This run uses the IHP SG13G2 PDK with a modified .lib file. The gates' delay, capacitance and power values were changed, so the results differ from those of the original IHP SG13G2. The other PDK files (.lef, .gds, wire RC) are unchanged.

--- src/rtl/eth_fcs_sequencer_if.sv ---
// Byte-stream handshake bundle around the FCS sequencer: payload in, framed bytes out.
// The slave side is the sequencer; the master side is the MAC source plus PCS sink.
interface eth_fcs_sequencer_if;
  logic [7:0] in_data;
  logic       in_valid;
  logic       in_last;
  logic       in_ready;
  logic [7:0] out_data;
  logic       out_valid;
  logic       out_last;
  logic       out_ready;

  modport master (
    output in_data, in_valid, in_last, out_ready,
    input  in_ready, out_data, out_valid, out_last
  );

  modport slave (
    input  in_data, in_valid, in_last, out_ready,
    output in_ready, out_data, out_valid, out_last
  );
endinterface

--- src/rtl/eth_fcs_sequencer.sv ---
// Appends the Ethernet FCS to a MAC TX byte stream: pass-through, zero-pad to MIN_LEN, 4 FCS bytes.
// A single registered CRC-32 byte engine is sequenced; its result is captured only after a handshake.

// Free-running CRC-32 byte engine (one-cycle latency); serial bit 0 of d is consumed first.
module next_crc32_d8 (
  input  logic        clock,
  input  logic        reset,
  input  logic        start_port,
  input  logic [7:0]  d,
  input  logic [31:0] crc_port,
  output logic [31:0] return_port,
  output logic        done_port
);
  localparam logic [31:0] CRC_POLY = 32'h04C1_1DB7;

  function automatic logic [31:0] crc32_d8(input logic [31:0] c, input logic [7:0] b);
    logic [31:0] r;
    r = c;
    for (int i = 0; i < 8; i++) begin
      if (r[31] ^ b[i]) r = {r[30:0], 1'b0} ^ CRC_POLY;
      else              r = {r[30:0], 1'b0};
    end
    return r;
  endfunction

  always_ff @(posedge clock) begin
    if (reset) begin
      return_port <= '0;
      done_port   <= 1'b0;
    end else begin
      done_port <= start_port;
      if (start_port) return_port <= crc32_d8(crc_port, d);
    end
  end
endmodule

module eth_fcs_sequencer #(
  parameter int unsigned MIN_LEN = 60,
  parameter int unsigned CNT_W   = 11
) (
  input  logic                  clock,
  input  logic                  reset,
  eth_fcs_sequencer_if.slave    bus,
  output logic                  busy,
  output logic [31:0]           fcs_value,
  output logic                  fcs_done
);
  localparam logic [31:0]      CRC_INIT = 32'hFFFF_FFFF;
  localparam logic [CNT_W-1:0] CNT_MAX  = '1;

  typedef enum logic [1:0] {
    ST_IDLE,
    ST_DATA,
    ST_PAD,
    ST_FCS
  } state_t;

  state_t           state;
  state_t           state_nxt;
  logic [CNT_W-1:0] cnt;
  logic [CNT_W-1:0] cnt_nxt;
  logic [CNT_W-1:0] cnt_sat;
  logic [31:0]      cnt_inc;
  logic [1:0]       fcs_idx;
  logic [1:0]       fcs_idx_nxt;
  logic [31:0]      crc_q;
  logic [31:0]      crc_ret;
  logic [31:0]      crc_eff;
  logic [31:0]      crc_in;
  logic [7:0]       fcs_byte;
  logic             upd_pend;
  logic             out_hs_c;
  logic             fcs_fire_c;
  logic             engine_done_unused;

  function automatic logic [7:0] bitrev8(input logic [7:0] v);
    logic [7:0] r;
    for (int i = 0; i < 8; i++) r[i] = v[7-i];
    return r;
  endfunction

  function automatic logic [31:0] bitrev32(input logic [31:0] v);
    logic [31:0] r;
    for (int i = 0; i < 32; i++) r[i] = v[31-i];
    return r;
  endfunction

  // The engine result is only fresh the cycle after a handshake; otherwise the held copy is used.
  assign crc_eff = upd_pend ? crc_ret : crc_q;
  assign crc_in  = (state == ST_IDLE) ? CRC_INIT : crc_eff;
  assign cnt_inc = 32'(cnt) + 32'd1;
  assign cnt_sat = (cnt == CNT_MAX) ? cnt : cnt + CNT_W'(1);
  assign busy    = (state != ST_IDLE);

  next_crc32_d8 u_crc (
    .clock       (clock),
    .reset       (reset),
    .start_port  (1'b1),
    .d           (bus.out_data),
    .crc_port    (crc_in),
    .return_port (crc_ret),
    .done_port   (engine_done_unused)
  );

  // FCS byte k is taken MSB-byte first from the effective register, reflected and inverted.
  always_comb begin
    fcs_byte = crc_eff[31:24];
    case (fcs_idx)
      2'd0:    fcs_byte = crc_eff[31:24];
      2'd1:    fcs_byte = crc_eff[23:16];
      2'd2:    fcs_byte = crc_eff[15:8];
      default: fcs_byte = crc_eff[7:0];
    endcase
  end

  always_ff @(posedge clock) begin
    if (reset) state <= ST_IDLE;
    else       state <= state_nxt;
  end

  always_comb begin
    state_nxt     = state;
    cnt_nxt       = cnt;
    fcs_idx_nxt   = fcs_idx;
    out_hs_c      = 1'b0;
    fcs_fire_c    = 1'b0;
    bus.in_ready  = 1'b0;
    bus.out_valid = 1'b0;
    bus.out_last  = 1'b0;
    bus.out_data  = bus.in_data;
    case (state)
      ST_IDLE, ST_DATA: begin
        bus.in_ready  = bus.out_ready & ~reset;
        bus.out_valid = bus.in_valid & ~reset;
        out_hs_c      = bus.in_valid & bus.out_ready & ~reset;
        if (out_hs_c) begin
          cnt_nxt = cnt_sat;
          if (!bus.in_last)          state_nxt = ST_DATA;
          else if (cnt_inc < MIN_LEN) state_nxt = ST_PAD;
          else                       state_nxt = ST_FCS;
        end
      end
      ST_PAD: begin
        bus.out_data  = 8'h00;
        bus.out_valid = ~reset;
        out_hs_c      = bus.out_ready & ~reset;
        if (out_hs_c) begin
          cnt_nxt = cnt_sat;
          if (cnt_inc >= MIN_LEN) state_nxt = ST_FCS;
        end
      end
      default: begin
        bus.out_data  = ~bitrev8(fcs_byte);
        bus.out_valid = ~reset;
        bus.out_last  = (fcs_idx == 2'd3);
        out_hs_c      = bus.out_ready & ~reset;
        if (out_hs_c) begin
          if (fcs_idx == 2'd3) begin
            state_nxt   = ST_IDLE;
            cnt_nxt     = '0;
            fcs_idx_nxt = 2'd0;
            fcs_fire_c  = 1'b1;
          end else begin
            fcs_idx_nxt = fcs_idx + 2'd1;
          end
        end
      end
    endcase
  end

  always_ff @(posedge clock) begin
    if (reset) begin
      cnt       <= '0;
      fcs_idx   <= 2'd0;
      crc_q     <= '0;
      upd_pend  <= 1'b0;
      fcs_value <= '0;
      fcs_done  <= 1'b0;
    end else begin
      cnt      <= cnt_nxt;
      fcs_idx  <= fcs_idx_nxt;
      upd_pend <= out_hs_c & (state != ST_FCS);
      if (upd_pend) crc_q <= crc_ret;
      fcs_done <= fcs_fire_c;
      if (fcs_fire_c) fcs_value <= ~bitrev32(crc_eff);
    end
  end
endmodule

--- src/flat_wrapper.sv ---
// flat-port wrapper written by rule: the top's interface ports become plain ports
module eth_fcs_sequencer_flat 
#(
  parameter int unsigned MIN_LEN = 60,
  parameter int unsigned CNT_W   = 11
)
  (clock, reset, busy, fcs_value, fcs_done, bus_in_data, bus_in_valid, bus_in_last, bus_out_ready, bus_in_ready, bus_out_data, bus_out_valid, bus_out_last);
  eth_fcs_sequencer_if bus_i ();
  input  logic clock;
  input  logic reset;
  output logic busy;
  output logic [31:0] fcs_value;
  output logic fcs_done;
  input wire logic [$bits(bus_i.in_data)-1:0] bus_in_data;
  input wire logic [$bits(bus_i.in_valid)-1:0] bus_in_valid;
  input wire logic [$bits(bus_i.in_last)-1:0] bus_in_last;
  input wire logic [$bits(bus_i.out_ready)-1:0] bus_out_ready;
  output wire logic [$bits(bus_i.in_ready)-1:0] bus_in_ready;
  output wire logic [$bits(bus_i.out_data)-1:0] bus_out_data;
  output wire logic [$bits(bus_i.out_valid)-1:0] bus_out_valid;
  output wire logic [$bits(bus_i.out_last)-1:0] bus_out_last;
  assign bus_i.in_data = bus_in_data;
  assign bus_i.in_valid = bus_in_valid;
  assign bus_i.in_last = bus_in_last;
  assign bus_i.out_ready = bus_out_ready;
  assign bus_in_ready = bus_i.in_ready;
  assign bus_out_data = bus_i.out_data;
  assign bus_out_valid = bus_i.out_valid;
  assign bus_out_last = bus_i.out_last;
  eth_fcs_sequencer #(.MIN_LEN(MIN_LEN), .CNT_W(CNT_W)) u_core (.clock(clock), .reset(reset), .bus(bus_i), .busy(busy), .fcs_value(fcs_value), .fcs_done(fcs_done));
endmodule
--- config.mk ---
export PLATFORM = ihp-sg13g2
export DESIGN_NAME = eth_fcs_sequencer_flat
export DESIGN_NICKNAME = d
export VERILOG_FILES = /design/src/rtl/eth_fcs_sequencer_if.sv /design/src/rtl/eth_fcs_sequencer.sv /design/src/flat_wrapper.sv
export SDC_FILE = /design/constraint.sdc
export NUM_CORES = 1
export LEC_CHECK = 0
export BUFFER_PORTS_ARGS = -buffer_cell sg13g2_buf_1
export CORE_MARGIN = 20
export CORE_UTILIZATION = 54
export DETAILED_ROUTE_END_ITERATION = 16
export GPL_TIMING_DRIVEN = 1
export LIB_FILES = /design/modified/sg13g2_stdcell_typ_1p20V_25C.lib
export PLACE_DENSITY = 0.8
export SYNTH_ARGS = -nofsm -noshare
export SYNTH_HDL_FRONTEND = slang
export SYNTH_HIERARCHICAL = 1
export SYNTH_SLANG_ARGS = --single-unit
--- constraint.sdc ---
create_clock -name clock -period 2 [get_ports clock]
set_clock_uncertainty 0.05 [all_clocks]
set_input_delay 0.2 -clock clock [delete_from_list [all_inputs] [get_ports clock]]
set_output_delay 0.2 -clock clock [all_outputs]
set_load 0.03 [all_outputs]
--- ihp-sg13g2_excerpts/config.mk ---
# Excerpt of ihp-sg13g2/config.mk
# The design's config.mk overrides what is set with ?=.
export DONT_USE_CELLS += \
sg13g2_lgcp_1 \
sg13g2_sighold \
sg13g2_slgcp_1 \
sg13g2_dfrbp_2
export MIN_ROUTING_LAYER    ?= Metal2
export MAX_ROUTING_LAYER    ?= Metal5
--- ihp-sg13g2_excerpts/tech.lef ---
# Excerpt of ihp-sg13g2/lef/sg13g2_tech.lef
LAYER Metal1
  TYPE ROUTING ;
  DIRECTION HORIZONTAL ;
  PITCH 0.42 ;
  WIDTH 0.16 ;
END Metal1
LAYER Metal2
  TYPE ROUTING ;
  DIRECTION VERTICAL ;
  PITCH 0.48 ;
  WIDTH 0.20 ;
END Metal2
LAYER Metal3
  TYPE ROUTING ;
  DIRECTION HORIZONTAL ;
  PITCH 0.42 ;
  WIDTH 0.20 ;
END Metal3
LAYER Metal4
  TYPE ROUTING ;
  DIRECTION VERTICAL ;
  PITCH 0.48 ;
  WIDTH 0.20 ;
END Metal4
LAYER Metal5
  TYPE ROUTING ;
  DIRECTION HORIZONTAL ;
  PITCH 0.42 ;
  WIDTH 0.20 ;
END Metal5
# Excerpt of ihp-sg13g2/lef/sg13g2_stdcell.lef
SITE CoreSite
  CLASS CORE ;
  SIZE 0.48 BY 3.78 ;
END CoreSite
--- ihp-sg13g2_excerpts/setRC.tcl ---
# Excerpt of ihp-sg13g2/setRC.tcl
# kohm/um and pF/um, for estimates until the routed wires are extracted.
set_layer_rc -layer Metal2 -resistance 2.53519E-03 -capacitance 1.69121E-04
set_layer_rc -layer Metal3 -resistance 1.54329E-03 -capacitance 1.82832E-04
set_layer_rc -layer Metal4 -resistance 6.31424E-04 -capacitance 1.66454E-04
set_layer_rc -layer Metal5 -resistance 6.84051E-04 -capacitance 8.57431E-05
set_wire_rc -signal -resistance 2.07259E-03 -capacitance 1.73072E-04
set_wire_rc -clock -resistance 2.48603E-03 -capacitance 1.44812E-04
--- ihp-sg13g2_excerpts/modified/cells.lib ---
/* modified .lib (not the original values) */
/* An excerpt, not the whole library; the values are the modified ones that the flow read. It holds,
   for a selection of cell families, the type with the most instances after synthesis (run 1). It
   also covers part of the worst setup path after layout (run 1). Delay tables are given for some
   arcs of that path, cut to the rows and columns near its slews and loads. Of an arc's conditions,
   only those that set its delay on the path are kept. The other tables are samples, cut to their
   first index points. Everything else is left out. */
/* /design/modified/sg13g2_stdcell_typ_1p20V_25C.lib (modified) */
library (sg13g2_stdcell_typ_1p20V_25C) {
  delay_model : table_lookup;
  capacitive_load_unit (1,pf);
  leakage_power_unit : "1pW";
  time_unit : "1ns";
  voltage_unit : "1V";
  nom_voltage : 1.2;
  power_lut_template (POWER_7x7ds1) {
    variable_1 : input_transition_time;
    variable_2 : total_output_net_capacitance;
  }
  lu_table_template (TIMING_DELAY_7x7ds1) {
    variable_1 : input_net_transition;
    variable_2 : total_output_net_capacitance;
  }
  power_lut_template (passive_POWER_7x1ds1) {
    variable_1 : input_transition_time;
  }
  cell (sg13g2_a21oi_1) {
    area : 9.072;
    cell_leakage_power : 233.533;
    pin (Y) {
      direction : "output";
      function : "!((A1*A2)+B1)";
      timing () {
        related_pin : "A1";
        timing_sense : negative_unate;
        timing_type : combinational;
        cell_fall (TIMING_DELAY_7x7ds1) {
          index_1 ("0.0186, 0.0966, 0.174, 0.3294");
          index_2 ("0.001, 0.0234, 0.039");
          values ( \
            "0.0497539, 0.169189, 0.249862", \
            "0.0864771, 0.222122, 0.303523", \
            "0.109452, 0.268677, 0.354607", \
            "0.141278, 0.342408, 0.442496" \
          );
        }
      }
    }
    pin (A1) {
      direction : "input";
      capacitance : 0.00235086;
    }
    pin (A2) {
      direction : "input";
      capacitance : 0.0023786;
    }
    pin (B1) {
      direction : "input";
      capacitance : 0.00224507;
    }
  }
  cell (sg13g2_and2_1) {
    area : 9.072;
    cell_leakage_power : 255.955;
    pin (X) {
      direction : "output";
      function : "(A*B)";
      timing () {
        related_pin : "A";
        timing_sense : positive_unate;
        timing_type : combinational;
        cell_rise (TIMING_DELAY_7x7ds1) {
          index_1 ("0.0186, 0.0966, 0.174");
          index_2 ("0.001, 0.0234, 0.039");
          values ( \
            "0.0941424, 0.191816, 0.253875", \
            "0.139852, 0.238908, 0.300858", \
            "0.169848, 0.270077, 0.332348" \
          );
        }
      }
    }
    pin (A) {
      direction : "input";
      capacitance : 0.00256799;
    }
    pin (B) {
      direction : "input";
      capacitance : 0.00256148;
    }
  }
  cell (sg13g2_buf_1) {
    area : 7.2576;
    cell_leakage_power : 243.801;
    pin (X) {
      direction : "output";
      function : "A";
    }
    pin (A) {
      direction : "input";
      capacitance : 0.00192388;
    }
  }
  cell (sg13g2_buf_8) {
    area : 23.5872;
    pin (X) {
      direction : "output";
      function : "A";
      timing () {
        related_pin : "A";
        timing_sense : positive_unate;
        timing_type : combinational;
        cell_rise (TIMING_DELAY_7x7ds1) {
          index_1 ("0.0186, 0.0966, 0.174");
          index_2 ("0.001, 0.1872");
          values ( \
            "0.0703967, 0.162176", \
            "0.118035, 0.211296", \
            "0.149028, 0.244763" \
          );
        }
      }
    }
    pin (A) {
      direction : "input";
      capacitance : 0.00728091;
    }
  }
  cell (sg13g2_dfrbpq_1) {
    area : 48.9888;
    cell_leakage_power : 735.143;
    pin (Q) {
      direction : "output";
      function : "IQ";
    }
    pin (CLK) {
      direction : "input";
      capacitance : 0.00276968;
      internal_power () {
        rise_power (passive_POWER_7x1ds1) {
          index_1 ("0.0186, 0.0966");
          values ( \
            "0.0143608, 0.0138587" \
          );
        }
      }
    }
    pin (D) {
      direction : "input";
      capacitance : 0.00141962;
    }
    pin (RESET_B) {
      direction : "input";
      capacitance : 0.00508666;
    }
    ff (IQ,IQN) {
      clear : "RESET_B'";
      clocked_on : "CLK";
      next_state : "D";
    }
  }
  cell (sg13g2_dfrbpq_2) {
    area : 50.8032;
    pin (Q) {
      direction : "output";
      function : "IQ";
      timing () {
        related_pin : "CLK";
        timing_sense : non_unate;
        timing_type : rising_edge;
        cell_rise (TIMING_DELAY_7x7ds1) {
          index_1 ("0.0186, 0.0966, 0.174");
          index_2 ("0.001, 0.0468");
          values ( \
            "0.167479, 0.239245", \
            "0.205028, 0.276785", \
            "0.230715, 0.302456" \
          );
        }
      }
    }
    pin (CLK) {
      direction : "input";
      capacitance : 0.00277906;
    }
    pin (D) {
      direction : "input";
      capacitance : 0.00142328;
    }
    pin (RESET_B) {
      direction : "input";
      capacitance : 0.00513072;
    }
    ff (IQ,IQN) {
      clear : "RESET_B'";
      clocked_on : "CLK";
      next_state : "D";
    }
  }
  cell (sg13g2_inv_1) {
    area : 5.4432;
    cell_leakage_power : 128.527;
    pin (Y) {
      direction : "output";
      function : "!(A)";
      timing () {
        related_pin : "A";
        timing_sense : negative_unate;
        timing_type : combinational;
        cell_rise (TIMING_DELAY_7x7ds1) {
          index_1 ("0.0186, 0.0966");
          index_2 ("0.001, 0.0234, 0.039");
          values ( \
            "0.0232381, 0.0959335, 0.144795", \
            "0.0450117, 0.143938, 0.194746" \
          );
        }
      }
    }
    pin (A) {
      direction : "input";
      capacitance : 0.0026954;
    }
  }
  cell (sg13g2_mux2_1) {
    area : 18.144;
    cell_leakage_power : 497.605;
    pin (X) {
      direction : "output";
      function : "(!S*A0)+(S*A1)";
    }
    pin (A0) {
      direction : "input";
      capacitance : 0.00228005;
    }
    pin (A1) {
      direction : "input";
      capacitance : 0.00236538;
    }
    pin (S) {
      direction : "input";
      capacitance : 0.00414125;
    }
  }
  cell (sg13g2_mux2_2) {
    area : 19.9584;
    pin (X) {
      direction : "output";
      function : "(!S*A0)+(S*A1)";
      timing () {
        related_pin : "S";
        timing_sense : negative_unate;
        timing_type : combinational;
        when : "(A0 * !A1)";
        cell_fall (TIMING_DELAY_7x7ds1) {
          index_1 ("0.0186, 0.0966");
          index_2 ("0.001, 0.0468");
          values ( \
            "0.169558, 0.252867", \
            "0.204916, 0.288493" \
          );
        }
      }
    }
    pin (A0) {
      direction : "input";
      capacitance : 0.00227311;
    }
    pin (A1) {
      direction : "input";
      capacitance : 0.00235772;
    }
    pin (S) {
      direction : "input";
      capacitance : 0.00413459;
    }
  }
  cell (sg13g2_nand2_1) {
    area : 7.2576;
    cell_leakage_power : 108.057;
    pin (Y) {
      direction : "output";
      function : "!(A*B)";
      timing () {
        related_pin : "A";
        timing_sense : negative_unate;
        timing_type : combinational;
        cell_rise (TIMING_DELAY_7x7ds1) {
          index_1 ("0.0186, 0.0966, 0.174");
          index_2 ("0.001, 0.0234");
          values ( \
            "0.0297606, 0.113787", \
            "0.0572543, 0.169662", \
            "0.0709749, 0.213933" \
          );
        }
      }
    }
    pin (A) {
      direction : "input";
      capacitance : 0.0026262;
    }
    pin (B) {
      direction : "input";
      capacitance : 0.00271009;
    }
  }
  cell (sg13g2_nor2_1) {
    area : 7.2576;
    cell_leakage_power : 100.337;
    pin (Y) {
      direction : "output";
      function : "!(A+B)";
      timing () {
        related_pin : "A";
        timing_sense : negative_unate;
        timing_type : combinational;
        cell_rise (TIMING_DELAY_7x7ds1) {
          index_1 ("0.0186, 0.0966, 0.174");
          index_2 ("0.001, 0.0234, 0.039");
          values ( \
            "0.0427869, 0.176375, 0.26795", \
            "0.0669228, 0.208121, 0.300003", \
            "0.0800374, 0.23582, 0.328875" \
          );
        }
      }
      internal_power () {
        related_pin : "B";
        rise_power (POWER_7x7ds1) {
          index_1 ("0.0186, 0.0966");
          index_2 ("0.001, 0.0234");
          values ( \
            "0.00298437, 0.00354257", \
            "0.00287292, 0.00320416" \
          );
        }
      }
    }
    pin (A) {
      direction : "input";
      capacitance : 0.00301027;
    }
    pin (B) {
      direction : "input";
      capacitance : 0.00288987;
    }
  }
  cell (sg13g2_o21ai_1) {
    area : 9.072;
    cell_leakage_power : 182.362;
    pin (Y) {
      direction : "output";
      function : "!((A1+A2)*B1)";
      timing () {
        related_pin : "A1";
        timing_sense : negative_unate;
        timing_type : combinational;
        cell_rise (TIMING_DELAY_7x7ds1) {
          index_1 ("0.0186, 0.0966");
          index_2 ("0.001, 0.0234, 0.039");
          values ( \
            "0.0695152, 0.232572, 0.344223", \
            "0.0991622, 0.266273, 0.378219" \
          );
        }
      }
    }
    pin (A1) {
      direction : "input";
      capacitance : 0.00293325;
    }
    pin (A2) {
      direction : "input";
      capacitance : 0.00290632;
    }
    pin (B1) {
      direction : "input";
      capacitance : 0.00279238;
    }
  }
  cell (sg13g2_or2_1) {
    area : 9.072;
    cell_leakage_power : 189.577;
    pin (X) {
      direction : "output";
      function : "(A+B)";
      timing () {
        related_pin : "A";
        timing_sense : positive_unate;
        timing_type : combinational;
        cell_rise (TIMING_DELAY_7x7ds1) {
          index_1 ("0.0186, 0.0966, 0.174");
          index_2 ("0.001, 0.0234");
          values ( \
            "0.069331, 0.150479", \
            "0.115042, 0.196834", \
            "0.144521, 0.227383" \
          );
        }
      }
    }
    pin (A) {
      direction : "input";
      capacitance : 0.00165406;
    }
    pin (B) {
      direction : "input";
      capacitance : 0.00153907;
    }
  }
  cell (sg13g2_tiehi) {
    area : 7.2576;
    cell_leakage_power : 78.3892;
    pin (L_HI) {
      direction : "output";
      function : "1";
    }
  }
  cell (sg13g2_xnor2_1) {
    area : 14.5152;
    cell_leakage_power : 370.057;
    pin (Y) {
      direction : "output";
      function : "!(A^B)";
      timing () {
        related_pin : "A";
        timing_sense : non_unate;
        timing_type : combinational;
        cell_rise (TIMING_DELAY_7x7ds1) {
          index_1 ("0.0186, 0.0966, 0.174, 0.3294, 0.6408");
          index_2 ("0.001, 0.0234, 0.039");
          values ( \
            "0.0440608, 0.150996, 0.223841", \
            "0.0663696, 0.177052, 0.250192", \
            "0.0802282, 0.199557, 0.273329", \
            "0.0987228, 0.239365, 0.317875", \
            "0.122046, 0.303339, 0.394097" \
          );
        }
      }
      internal_power () {
        related_pin : "B";
        rise_power (POWER_7x7ds1) {
          index_1 ("0.0186, 0.0966");
          index_2 ("0.001, 0.0234, 0.039");
          values ( \
            "0.00986378, 0.00982278, 0.009599", \
            "0.00944566, 0.00964115, 0.00959364" \
          );
        }
      }
    }
    pin (A) {
      direction : "input";
      capacitance : 0.0053407;
    }
    pin (B) {
      direction : "input";
      capacitance : 0.00483389;
    }
  }
}
Results with the modified .lib:
Word-level counts from Yosys, hierarchy flattened

Index checks and enable logic that the tools add are counted.

Output and inout port bits: 45
Flip-flop bits (word level): 113
Logic and storage cells: 102
Input bits: 13

Mux-type cells: 41
Reduce and logical (&&, ||, !) cells: 11
Equality and inequality tests: 10
$lt $le $gt $ge: 2
Bitwise logic cells: 26
Add/sub/neg operators: 3

Operators by type and width:

| operator                                                            | number |
|---|---|
| two-way mux 32 bit                                                  | 9 |
| two-way mux 27 bit                                                  | 8 |
| NOT 14 bit                                                          | 8 |
| two-way mux 11 bit                                                  | 5 |
| greater-or-equal comparator 32 x 6 -> 1 bit (second input constant) | 1 |
| < comparator 32 x 6 -> 1 bit (second input constant)                | 1 |
| NOT 32 bit                                                          | 1 |
| case mux 8 bit (3 select lines)                                     | 1 |
| case mux 11 bit (2 select lines)                                    | 1 |
| case mux 8 bit (2 select lines)                                     | 1 |
| two-way mux 2 bit                                                   | 7 |
| adder 11 x 1 -> 12 bit (second input constant)                      | 1 |
| adder 11 x 1 -> 11 bit (second input constant)                      | 1 |
| == test 11 bit (second input constant)                              | 1 |
| two-way mux 1 bit                                                   | 8 |
| NOT 8 bit                                                           | 1 |
| XOR 1 bit                                                           | 8 |
| == test 2 bit (second input constant)                               | 3 |
| inequality test 2 x 1 -> 1 bit (second input constant)              | 3 |
| bitwise AND 1 bit                                                   | 5 |
| AND reduction 5 bit                                                 | 1 |
| == test 2 x 1 -> 1 bit (second input constant)                      | 2 |
| logical NOT 2 bit                                                   | 2 |
| case mux 2 bit (2 select lines)                                     | 1 |
| 9 further kinds                                                     | 13 |

Logic depth before layout (Yosys ltp)

Gate-level depths: netlist (run 1).

Word-level depth: 28
Depth in mapped cells: 10
Depth with buffers taken out: 8

Hierarchy

Netlist (run 1), hierarchy kept.

By module, submodules not included:

| module            | instances | cells each | area each (um^2) | sequential area each (um^2) |
|---|---|---|---|---|
| eth_fcs_sequencer | 1         | 435        | 7694.8           | 3968.1 |
| next_crc32_d8     | 1         | 200        | 3501.8           | 1616.6 |

Worst setup path before layout (run 1)

No wires, ideal clock.

Path kind: register to register
Start point: register u_core.upd_pend
End point: register u_core.u_crc.return_port[4]
Library setup time: 0.125 ns
Required time: 1.825 ns
Path buffers: 2
Stages on the path, launching flop included: 11
Setup slack: -0.308 ns
Arrival: 2.134 ns
Clock period less this slack: 2.308 ns
Cells stage by stage: dfrbpq_1 -> buf_1 -> buf_1 -> mux2_1 -> mux4_1 -> o21ai_1 -> xnor2_1 -> xnor2_1 -> xnor2_1 -> xor2_1 -> a21oi_2

Elaborated cells on any way between the ends: 28

RTL lines:

| element                         | line                     | text |
|---|---|---|
| from (decl)                     | eth_fcs_sequencer.sv:71  | `logic upd_pend;` |
| from (signal assigned)          | eth_fcs_sequencer.sv:182 | `upd_pend <= out_hs_c & (state != ST_FCS);` |
| two-way mux 32 bit              | --                       |  |
| case mux 8 bit (3 select lines) | eth_fcs_sequencer.sv:108 | `case (fcs_idx)` |
| NOT 8 bit                       | eth_fcs_sequencer.sv:153 | `bus.out_data = ~bitrev8(fcs_byte);` |
| case mux 8 bit (2 select lines) | eth_fcs_sequencer.sv:131 | `case (state)` |
| named net bus_out_data[7]       | flat_wrapper.sv:19       | `output wire logic [$bits(bus_i.out_data)-1:0] bus_out_data;` |
| XOR 1 bit                       | eth_fcs_sequencer.sv:20  | `if (r[31] ^ b[i]) r = {r[30:0], 1'b0} ^ CRC_POLY;` |
| two-way mux 27 bit              | eth_fcs_sequencer.sv:20  |  |
| to (signal assigned)            | eth_fcs_sequencer.sv:32  | `if (start_port) return_port <= crc32_d8(crc_port, d);` |
| to (decl)                       | eth_fcs_sequencer.sv:11  | `output logic [31:0] return_port,` |

The timed path passes the listed nets, and every way through them passes these cells. The select of a mux whose other input is x is not followed.
A chain may end at the register's enable or synchronous reset.

Final worst setup path (run 1)

Start point: register u_core.upd_pend
End point: register u_core.u_crc.return_port[7]

Word-level cells in the longest chain between the ends: 25
Elaborated cells on any way between the ends: 31

RTL lines:

| element                         | line                     | text |
|---|---|---|
| two-way mux 32 bit (*)          | --                       |  |
| case mux 8 bit (3 select lines) | eth_fcs_sequencer.sv:108 |  |
| NOT 8 bit                       | eth_fcs_sequencer.sv:153 |  |
| case mux 8 bit (2 select lines) | eth_fcs_sequencer.sv:131 |  |
| XOR 1 bit                       | eth_fcs_sequencer.sv:20  |  |
| two-way mux 27 bit              | eth_fcs_sequencer.sv:20  |  |
| two-way mux 32 bit              | eth_fcs_sequencer.sv:27  | `if (reset) begin` |
| NOT 14 bit (no source line)     | --                       |  |
| [... 9 more ...]                | --                       |  |
| two-way mux 32 bit              | eth_fcs_sequencer.sv:27  |  |
| NOT 14 bit (no source line)     | --                       |  |
| two-way mux 27 bit              | eth_fcs_sequencer.sv:20  |  |
| two-way mux 32 bit              | eth_fcs_sequencer.sv:27  |  |
| two-way mux 27 bit              | eth_fcs_sequencer.sv:20  |  |
| two-way mux 32 bit              | eth_fcs_sequencer.sv:27  |  |
| NOT 14 bit (no source line)     | --                       |  |
| two-way mux 27 bit (*)          | eth_fcs_sequencer.sv:20  |  |

Mark *: on every way between the ends. The rest lies on a longest branch, timed or not. The select of a mux whose other input is x is not followed.

Cells and area after synthesis (run 1), for the excerpt's cell types

Instances and area:

| cell type        | number | area (um^2) |
|---|---|---|
| dfrbpq_1         | 114    | 5584.7 |
| nor2_1           | 91     | 660.4 |
| xnor2_1          | 63     | 914.5 |
| a21oi_1          | 63     | 571.5 |
| and2_1           | 35     | 317.5 |
| o21ai_1          | 35     | 317.5 |
| mux2_1           | 33     | 598.8 |
| or2_1            | 33     | 299.4 |
| buf_1            | 27     | 196.0 |
| nand2_1          | 22     | 159.7 |
| inv_1            | 12     | 65.3 |
| buf_8            | 3      | 70.8 |
| tiehi            | 2      | 14.5 |
| other types (22) | 102    | 1426.0 |
| total            | 635    | 11196.5 |

Worst setup path after layout (run 1), arc by arc

Loads are pin plus wire capacitance. Wire resistance can move a delay away from a plain table lookup.

Path kind: register to register
Launch clock arrival: 0.4484 ns

Arc by arc:

| cell type | pins     | edge in and out | input wire delay (ns) | input slew (ns) | fanout | load (pF) | cell delay (ns) |
|---|---|---|---|---|---|---|---|
| dfrbpq_2  | CLK -> Q | rise -> rise    | 0.0000                | 0.0302          | 6      | 0.0385    | 0.2316 |
| buf_8     | A -> X   | rise -> rise    | 0.0003                | 0.0882          | 8      | 0.0517    | 0.1377 |
| mux2_2    | S -> X   | rise -> fall    | 0.0017                | 0.0506          | 2      | 0.0177    | 0.2143 |
| mux4_1    | A0 -> X  | fall -> fall    | 0.0004                | 0.0605          | 1      | 0.0131    | 0.2333 |
| o21ai_1   | A1 -> Y  | fall -> rise    | 0.0003                | 0.0734          | 2      | 0.0132    | 0.1805 |
| buf_2     | A -> X   | rise -> rise    | 0.0003                | 0.1708          | 1      | 0.0111    | 0.1672 |
| xnor2_1   | A -> Y   | rise -> rise    | 0.0002                | 0.0499          | 2      | 0.0201    | 0.1454 |
| xnor2_1   | B -> Y   | rise -> rise    | 0.0002                | 0.1548          | 3      | 0.0258    | 0.2069 |
| xnor2_1   | A -> Y   | rise -> rise    | 0.0005                | 0.1951          | 3      | 0.0260    | 0.2171 |
| xnor2_1   | B -> Y   | rise -> rise    | 0.0004                | 0.1971          | 1      | 0.0100    | 0.1310 |
| a21oi_1   | A1 -> Y  | rise -> fall    | 0.0002                | 0.1067          | 1      | 0.0028    | 0.1006 |

Arrival: 2.4185 ns
Required time: 2.2744 ns
Setup slack: -0.1442 ns

Results with the modified .lib:
==> metrics, run 1 <==
number of max-cap violations=0; source of the critical timing path=u_core/upd_pend; fraction of the cycle the final worst path needs=1.07; setup violation total in the final timing report=30; leakage=696 nW; initial antenna violation count=0; leftover overflow at the end of global routing=0; cell area after technology mapping=11,100 sq um; first-pass iteration count of the detailed router=5; share of cells above drive strength 1=0.122; tap cell count=0; Pwr Total=9.27 mW; minimum hold slack=35.7 ps; endpoint of the worst setup timing path=u_core/u_crc/return_port[7]; remaining max-slew budget at the tightest pin=0.832; number of routed nets with antenna violations=0; number of buffers created by CTS=49; estimated wirelength of the detail-placed design=18.6 mm; minimum setup slack after placement=-179 ps; core region area=20,000 sq um; Yosys warnings=5; Cell Count Post-Placement=869; vias in the first global route=5,414; Area after DPL=12,700 sq um; Diodes inserted=0; Critical R2R Launch=u_core/upd_pend; clock sinks=113; endpoint kind of the worst setup timing path=flip-flop; synthesized area divided by synthesized cell count=17.6 sq um; setup total negative slack=-1510 ps; type of the most critical hold path=primary input to flip-flop; worst reg2reg setup slack=-140 ps; placer's final routability congestion estimate=0.555; largest fanout on the critical path=8; H-tree lvl count=5; kind of critical path=flip-flop to flip-flop; growth of design area from synthesis to finish=33.2%; total routed wirelength=25.6 mm; drt via density=5.87; First DRT Iteration DRCs=466; combined global-route utilization of all metal layers=0.0994; number of vias in the routed layout=5,578; count of placed standard cells in the final layout, fillers left out=951; Worst Max-Slew Pin Slew=421 ps; Critical Path AT=2420 ps; startpoint type of the worst setup path=flip-flop; violated checks=max-fanout violations, negative setup slack; post-DR wirelength/cell=26.9 um; Ports=58; count of port buffers added during placement=57; net total in the final layout=951; logic depth of the worst register-to-register path=10; first-pass GRT wire length=37.8 mm; time the final worst path needs with I/O delays and setup=2140 ps; required time at the endpoint of the critical path=2270 ps; finished layout cell area=14,800 sq um; TritonCTS clock tree=built; master cell of the clock root buffer=buf_8; horizontal extent of the die=184 um; endpoints failing hold=0; final critical-path setup slack=-144 ps; Reg2Reg Capture Point=u_core/u_crc/return_port[7]; Peak supply drop=0.0132 V; setup repair after global routing missed its margin=yes; layout filler cell count=822; area of the die=33,700 sq um; Max Slew Vio Count=0; result of the run=finished, violations left; pin count of the biggest net entering global routing=51; number of remaining DRC errors=0; clock network latency to the later pin of the worst-skew pair=460 ps; power per unit of standard cell area=624 nW/um^2; highest clock rate=466 MHz; number of instances in the synthesized netlist=633; Max clock buf depth=3; Row Count=37; share of the core filled with cells in the final layout=0.742; Reg clk slew, reported paths=30 ps; pins over their fanout limit=1; die height=184 um; Starting Density=0.557
[cell type report]
type | instances | area (sq um) | area share
flip-flops and latches | 113 | 5540 | 0.373
multi-input cells | 459 | 5110 | 0.344
repair buffers | 190 | 1720 | 0.116
clock buffers | 49 | 1500 | 0.101
tie cells | 114 | 827 | 0.0557
clock inverters | 15 | 81.6 | 0.00550
inverters | 11 | 59.9 | 0.00403
[worst min path at each step]
| stage | startpoint | to | slack, ps | depth (start not counted) |
|---|---|---|---|---|
| after floorplan | u_core/cnt[4] | u_core/cnt[4] | 260 | 2 |
| after global placement | u_core/fcs_value[20] | u_core/fcs_value[20] | 260 | 2 |
| after detailed placement | u_core/fcs_value[29] | u_core/fcs_value[29] | 260 | 2 |
| after CTS | bus_out_ready | u_core/fcs_idx[0] | 10 | 4 |
| after global routing | bus_out_ready | u_core/fcs_idx[0] | 30 | 4 |
| final | bus_out_ready | u_core/fcs_idx[1] | 40 | 4 |
[critical path, stage by stage, from the launching register on]
cell and delay [ps]:
dfrbpq_2 230, buf_8 140, mux2_2 210, mux4_1 230, o21ai_1 180, buf_2 170, xnor2_1 150, xnor2_1 210
xnor2_1 220, xnor2_1 130, a21oi_1 100
[cell usage in the layout, fill, tap and decap left out]
cell type / n
a21oi_1: 50
a21oi_2: 14
a221oi_1: 1
a22oi_1: 3
and2_1: 35
and2_2: 1
and3_1: 2
buf_1: 148
buf_16: 16
buf_2: 20
buf_4: 4
buf_8: 49
dfrbpq_1: 111
dfrbpq_2: 2
dlygate4sd3_1: 2
inv_1: 26
mux2_1: 31
mux2_2: 2
mux4_1: 8
nand2_1: 22
nand2_2: 2
nand2b_1: 2
nand2b_2: 1
nand3_1: 9
nand3b_1: 13
nand4_1: 4
nor2_1: 89
nor2_2: 2
nor2b_1: 15
nor3_1: 2
nor3_2: 3
nor4_1: 2
o21ai_1: 35
or2_1: 33
or3_1: 1
or4_1: 1
tiehi: 114
xnor2_1: 63
xor2_1: 13
[report_power, final]
group          internal (mW)  total [mW]  switching [mW]
registers               4.27        4.33          0.0623
clock network           2.91        3.81           0.902
logic                  0.585        1.12           0.539
[what timing repair did]
action	4_1_cts	5_1_grt
setup endpoints to repair	35	38
hold endpoints to repair	3	0
hold buffers	2	0
resized for setup	27	47
pin swaps	7	28
gates cloned	0	0
setup buffers	8	10
[state kept, by name, summed over array words and instances (netlist names)]
name / cells
u_core/fcs_idx: 2
u_core/state: 2
u_core/fcs_done: 1
u_core/crc_q: 32
u_core/u_crc/return_port: 32
u_core/upd_pend: 1
u_core/fcs_value: 32
u_core/cnt: 11
[per-layer routing]
layer / wire length [um] / part of all wire / up-vias / global-route usage
Metal4: 2010 / 0.078 / 4 / 0.00724
Metal2: 13000 / 0.51 / 2564 / 0.258
Metal5: 9 / 0.00035 / - / 0
Metal3: 10600 / 0.41 / 299 / 0.147
Metal1: - / - / 2711 / -
No activity file was read; power rests on OpenSTA's default activity.
==> inputs of run 2 (changes only) <==
--- a/config.mk
+++ b/config.mk
@@ -12,6 +12,7 @@
 export GPL_TIMING_DRIVEN = 1
 export LIB_FILES = /design/modified/sg13g2_stdcell_typ_1p20V_25C.lib
 export PLACE_DENSITY = 0.8
+export SKIP_LAST_GASP = 1
 export SYNTH_ARGS = -nofsm -noshare
 export SYNTH_HDL_FRONTEND = slang
 export SYNTH_HIERARCHICAL = 1
Results with the modified .lib:
==> run 2 against run 1 <==
  * The run still ends with max-fanout violations, negative setup slack unresolved
  * Critical endpoint is now u_core/u_crc/return_port[23]
  * Register-to-register slack got worse by 30 ps
  * Worst hold slack improved by 7.0 ps
  * Non-clock buffer count increased by 3
  * Combinational power about the same
  * Largest cell class unchanged
  * Fmax decreased by 1.3%
  * Highest routed layer unchanged
  * Clock power about the same
  * Clock-buffer cell count unchanged
==> metrics, run 2 (synthesis gave the netlist of run 1 again) <==
result of the run=finished, violations left; violated checks=max-fanout violations, negative setup slack; Routed Metal4 length=1.99 mm; clock network latency to the later pin of the worst-skew pair=460 ps; type of the most critical hold path=primary input to flip-flop; Ports=58; Max clock buf depth=3; Peak supply drop=0.0132 V; kind of critical path=flip-flop to flip-flop; initial antenna violation count=0; share of cells above drive strength 1=0.122; layout filler cell count=824; placer's final routability congestion estimate=0.555; Cell Count Post-Placement=869; master cell of the clock root buffer=buf_8; Diodes inserted=0; number of routed nets with antenna violations=0; total routed wirelength=25.8 mm; remaining max-slew budget at the tightest pin=0.845; largest fanout on the critical path=6; startpoint type of the worst setup path=flip-flop; source of the critical timing path=u_core/upd_pend; Row Count=37; Starting Density=0.557; die height=184 um; horizontal extent of the die=184 um; clock sinks=113; setup repair after global routing missed its margin=yes; share of the core filled with cells in the final layout=0.743; area of the die=33,700 sq um; most frequent standard cell in the layout excluding fill and tap cells=buf_1; endpoint kind of the worst setup timing path=flip-flop; estimated wirelength of the detail-placed design=18.6 mm; setup violation total in the final timing report=29; Critical Path AT=2460 ps; Critical R2R Launch=u_core/upd_pend; time the final worst path needs with I/O delays and setup=2170 ps; H-tree lvl count=5; number of buffers created by CTS=49; Worst Max-Slew Pin Slew=388 ps; minimum setup slack after placement=-179 ps; endpoint of the worst setup timing path=u_core/u_crc/return_port[23]; net total in the final layout=954; minimum hold slack=42.7 ps; core region area=20,000 sq um; TritonCTS clock tree=built; First DRT Iteration DRCs=430; wl on Metal2=13.1 mm; growth of design area from synthesis to finish=33.4%; vias in the first global route=5,414; worst reg2reg setup slack=-170 ps; power per unit of standard cell area=623 nW/um^2; largest registers=u_core/crc_q x32, u_core/fcs_value x32, u_core/u_crc/return_port x32; Metal3 wire length=10.7 mm; tap cell count=0; leftover overflow at the end of global routing=0; pins over their fanout limit=1; first-pass iteration count of the detailed router=4; combined global-route utilization of all metal layers=0.0995; commonest cells after routing, fill and taps aside=150 x buf_1, 114 x tiehi, 111 x dfrbpq_1; Reg clk slew, reported paths=30 ps; number of remaining DRC errors=0; post-DR wirelength/cell=27.0 um; drt via density=5.92; leakage=696 nW; required time at the endpoint of the critical path=2280 ps; highest clock rate=460 MHz; Max Slew Vio Count=0; endpoints failing hold=0; fraction of the cycle the final worst path needs=1.09; pin count of the biggest net entering global routing=51; logic depth of the worst register-to-register path=11; first-pass GRT wire length=37.8 mm; final critical-path setup slack=-173 ps; Pwr Total=9.26 mW; Reg2Reg Capture Point=u_core/u_crc/return_port[23]; count of placed standard cells in the final layout, fillers left out=954; number of vias in the routed layout=5,649; number of max-cap violations=0; count of port buffers added during placement=57
==> run 2: per-stage QoR <==
stage / cell area [sq um] / TNS, ps
floorplan: 12100 / -903
global placement: 12700 / -486
detailed placement: 12700 / -1810
CTS: 14500 / -276
global route: 14900 / -4550
finish: 14900 / -1730
==> run 2: area by class of cell <==
cell class	count	area (sq um)	share of cell area
Timing Repair Buffer	193	1750	0.118
Tie cell	114	827	0.0557
Clock buffer	49	1500	0.101
Sequential cell	113	5540	0.373
Multi-Input combinational cell	459	5100	0.343
Clock inverter	15	81.6	0.00549
Inverter	11	59.9	0.00403
==> run 2: metal layers <==
layer / part of all wire / GRT usage
Metal2: 0.51 / 0.258
Metal3: 0.41 / 0.147
Metal4: 0.077 / 0.00724
Metal5: 0.00097 / 0
==> run 2: what timing repair did <==
item                       4_1_cts  5_1_grt
setup buffers                    8       13
hold endpoints to repair         3        0
setup endpoints to repair       35       38
gates resized for setup         26       47
hold buffers                     2        0
pin swaps                        7       26
==> run 2: worst min-delay path by stage <==
| stage | end | start | slack (ps) | cells past startpoint |
|---|---|---|---|---|
| finish | u_core/fcs_idx[1] | bus_out_ready | 40 | 4 |
| floorplan | u_core/cnt[4] | u_core/cnt[4] | 260 | 2 |
| detailed placement | u_core/fcs_value[29] | u_core/fcs_value[29] | 260 | 2 |
| global placement | u_core/fcs_value[20] | u_core/fcs_value[20] | 260 | 2 |
| global route | u_core/fcs_idx[0] | bus_out_ready | 40 | 4 |
| CTS | u_core/fcs_idx[0] | bus_out_ready | 10 | 4 |
==> run 2: power breakdown <==
| part | switching (mW) | internal (mW) |
|---|---|---|
| clock | 0.901 | 2.91 |
| sequential | 0.0610 | 4.27 |
| combinational | 0.541 | 0.580 |
==> run 2: worst max-delay path, stage by stage, from the launching register on <==
cell and delay [ps]:
dfrbpq_2 240, buf_8 140, mux2_1 200, mux4_1 260, o21ai_1 180, buf_2 160, xnor2_1 130, xnor2_1 200
buf_8 170, xnor2_1 120, a21oi_2 130, nor2_2 60
==> inputs of run 3 (changes only) <==
--- a/config.mk
+++ b/config.mk
@@ -15,5 +15,4 @@
 export SKIP_LAST_GASP = 1
 export SYNTH_ARGS = -nofsm -noshare
 export SYNTH_HDL_FRONTEND = slang
-export SYNTH_HIERARCHICAL = 1
 export SYNTH_SLANG_ARGS = --single-unit
Results with the modified .lib:
==> run 3 against run 2 <==
  * The flow still finishes with violations (max-fanout violations, negative setup slack)
  * Core utilization grew 0.20 points
  * Final cell count rose by 3.1%
  * Wire length rose by 18%
  * Non-clock buffer count rose by 31
  * Die area is 1.3% higher
  * Worst hold slack improved by 25 ps
  * Design area increased by 1.3%
  * Critical endpoint is now bus_out_data[4]
==> metrics, run 3 <==
Ports=58; minimum setup slack after placement=-173 ps; worst min-delay path startpoint=bus_out_ready; initial antenna violation count=0; required time at the endpoint of the critical path=1750 ps; number of max-cap violations=0; power per unit of standard cell area=595 nW/um^2; CP Cell Sequence=buf_8, buf_1, buf_2, mux2_1, mux4_1, o21ai_1, buf_2, buf_8, buf_8; Diodes inserted=0; Top Family by Delay on Critical Path=buffers and inverters; final critical-path setup slack=-349 ps; clock network latency to the later pin of the worst-skew pair=460 ps; hold-critical path endpoint=u_core.fcs_idx[1]; number of routed nets with antenna violations=0; delay of the slowest critical-path stage=260 ps; most frequent standard cell in the layout excluding fill and tap cells=buf_1; Peak supply drop=0.00572 V; finished layout cell area=15,100 sq um; number of vias in the routed layout=6,083; cell area after technology mapping=11,300 sq um; most common cell in the netlist=nor2_1; growth of design area from synthesis to finish=32.9%; count of placed standard cells in the final layout, fillers left out=984; time the final worst path needs with I/O delays and setup=2350 ps; combined global-route utilization of all metal layers=0.106; commonest cells after routing, fill and taps aside=169 x buf_1, 135 x nor2_1, 113 x tiehi; drt via density=6.18; Max clock buf depth=3; tap cell count=0; Crit path top cell by count=buf_8; endpoints failing hold=0; pins over their fanout limit=1; CP Buf/Inv Count=6; estimated wirelength of the detail-placed design=18.3 mm; Worst Max-Slew Pin Slew=294 ps; post-DR wirelength/cell=30.8 um; number of cells traversed by the worst hold path=4; synthesized area divided by synthesized cell count=17.8 sq um; share of cells above drive strength 1=0.145; result of the run=finished, violations left; slowest CP cell=mux4_1; Starting Density=0.561; pin count of the biggest net entering global routing=17; type of the most critical hold path=primary input to flip-flop; count of port buffers added during placement=57; core region area=20,200 sq um; area share of the largest cell type after synthesis=0.489; Routed Metal4 length=4.06 mm; leftover overflow at the end of global routing=0; largest cells by area after synthesis=dfrbpq_1 49%, xnor2_1 9.7%, nor2_1 9.0%; die height=185 um; net total in the final layout=984; leakage=722 nW; startpoint type of the worst setup path=flip-flop; Row Count=37; number of remaining DRC errors=0; logic depth of the worst register-to-register path=12; First DRT Iteration DRCs=498; sequential fraction of the synthesis area=0.489; H-tree lvl count=5; Yosys warnings=1; setup repair after global routing missed its margin=yes; Area after DPL=12,500 sq um; Metal3 wire length=11.8 mm; setup violation total in the final timing report=40; violated checks=max-fanout violations, negative setup slack; first-pass iteration count of the detailed router=5; most area-hungry cell type in the Yosys netlist=dfrbpq_1; Yosys reg bits=113; vias in the first global route=5,533; area of the die=34,200 sq um; horizontal extent of the die=185 um; number of buffers created by CTS=49; remaining max-slew budget at the tightest pin=0.883; master cell of the clock root buffer=buf_8; placer's final routability congestion estimate=0.538; Critical R2R Launch=u_core.upd_pend; Max Slew Vio Count=0; kind of critical path=flip-flop to primary output; Reg2Reg Capture Point=u_core.u_crc.return_port[8]; Critical Path AT=2100 ps; worst reg2reg setup slack=-350 ps; synth cell count leaders=141 x nor2_1, 113 x dfrbpq_1, 76 x xnor2_1; total routed wirelength=30.3 mm; Cell Count Post-Placement=847; endpoint kind of the worst setup timing path=primary output; largest fanout on the critical path=6; Reg clk slew, reported paths=30 ps; TritonCTS clock tree=built; first-pass GRT wire length=40.2 mm; ys flop type=dfrbpq_1; layout filler cell count=749; clock sinks=113; wl on Metal2=14.4 mm; fraction of the cycle the final worst path needs=1.17; largest registers=u_core.crc_q x32, u_core.fcs_value x32, u_core.u_crc.return_port x32; highest clock rate=426 MHz; synth unique cells=40; number of instances in the synthesized netlist=635
run 3: cell types whose count changed in the layout (fill, tap and decap cells not counted), moves of 8 or more:
cell | previous run | this run
nor2_1 | 89 | 135
or2_1 | 33 | 2
o21ai_1 | 35 | 13
buf_1 | 150 | 169
xnor2_1 | 63 | 76
buf_2 | 24 | 35
mux2_1 | 30 | 19
mux2_2 | 3 | 14
nand3b_1 | 13 | 2
nor2b_1 | 15 | 6
a21oi_2 | 12 | 4
nor3_1 | 2 | 10
run 3: worst max-delay path by stage:
stage          cells past startpoint  slack (ps)                      endpoint             from
5_1_grt                           12        -440   u_core.u_crc.return_port[8]  u_core.upd_pend
3_3_place_gp                       9         -30   u_core.u_crc.return_port[9]  u_core.upd_pend
3_5_place_dp                       9        -170   u_core.u_crc.return_port[8]  u_core.upd_pend
2_1_floorplan                     10           4  u_core.u_crc.return_port[19]  u_core.upd_pend
6_report                           9        -350               bus_out_data[4]  u_core.upd_pend
4_1_cts                           11        -100  u_core.u_crc.return_port[11]  u_core.upd_pend
run 3: per-layer routing:
metal / share of wire / vias to the layer above / GRT usage
Metal5: 0.0034 / - / 0
Metal4: 0.13 / 20 / 0.00917
Metal3: 0.39 / 508 / 0.155
Metal2: 0.47 / 2825 / 0.277
Metal1: - / 2730 / -
run 3: logic make-up after synthesis:
logic type	synth area share
compound gates	0.0717
xor+xnor	0.122
mux	0.0703
buf+inv	0.0767
flops	0.489
other cells	0.000641
simple gates	0.170
run 3: power breakdown:
part | internal (mW) | switching [mW]
Sequential | 4.25 | 0.0466
Combinational | 0.406 | 0.445
Clock | 2.91 | 0.898
Total | 7.56 | 1.39
run 3: area by class of cell:
class / instances / area, sq um / share of cell area
flip-flops and latches: 113 / 5540 / 0.368
multi-input cells: 455 / 5000 / 0.332
repair buffers: 224 / 2000 / 0.133
clock buffers: 49 / 1500 / 0.0999
tie cells: 113 / 820 / 0.0545
inverters: 15 / 112 / 0.00747
clock inverters: 15 / 81.6 / 0.00542
run 3: metrics by stage:
stage | util | setup TNS (ps) | total power, mW | hold slack, ps
3_3_place_gp | 0.618 | -73.8 | 4.96 | 248
3_5_place_dp | 0.618 | -603 | 4.98 | 253
5_1_grt | 0.745 | -10760 | 9.14 | 38.4
4_1_cts | 0.721 | -648 | 8.80 | 15.2
6_report | 0.745 | -7990 | 8.96 | 67.3
2_1_floorplan | - | 0 | 4.83 | 234
run 3: timing repair:
item | 4_1_cts | 5_1_grt
pin swaps | 18 | 40
endpoints found under the setup margin | 15 | 71
endpoints found under the hold margin | 3 | 0
setup buffers | 37 | 38
resized for setup | 47 | 46
hold buffers | 2 | 0
run 3: worst register-to-register path, stage by stage (launching register included):
cell and delay (ps):
dfrbpq_2 240, buf_8 130, buf_1 120, buf_2 140, mux2_1 220, mux4_1 260, o21ai_1 140, buf_1 140
xnor2_1 150, nand3_1 150, buf_2 170, and3_1 190, nor3_2 110
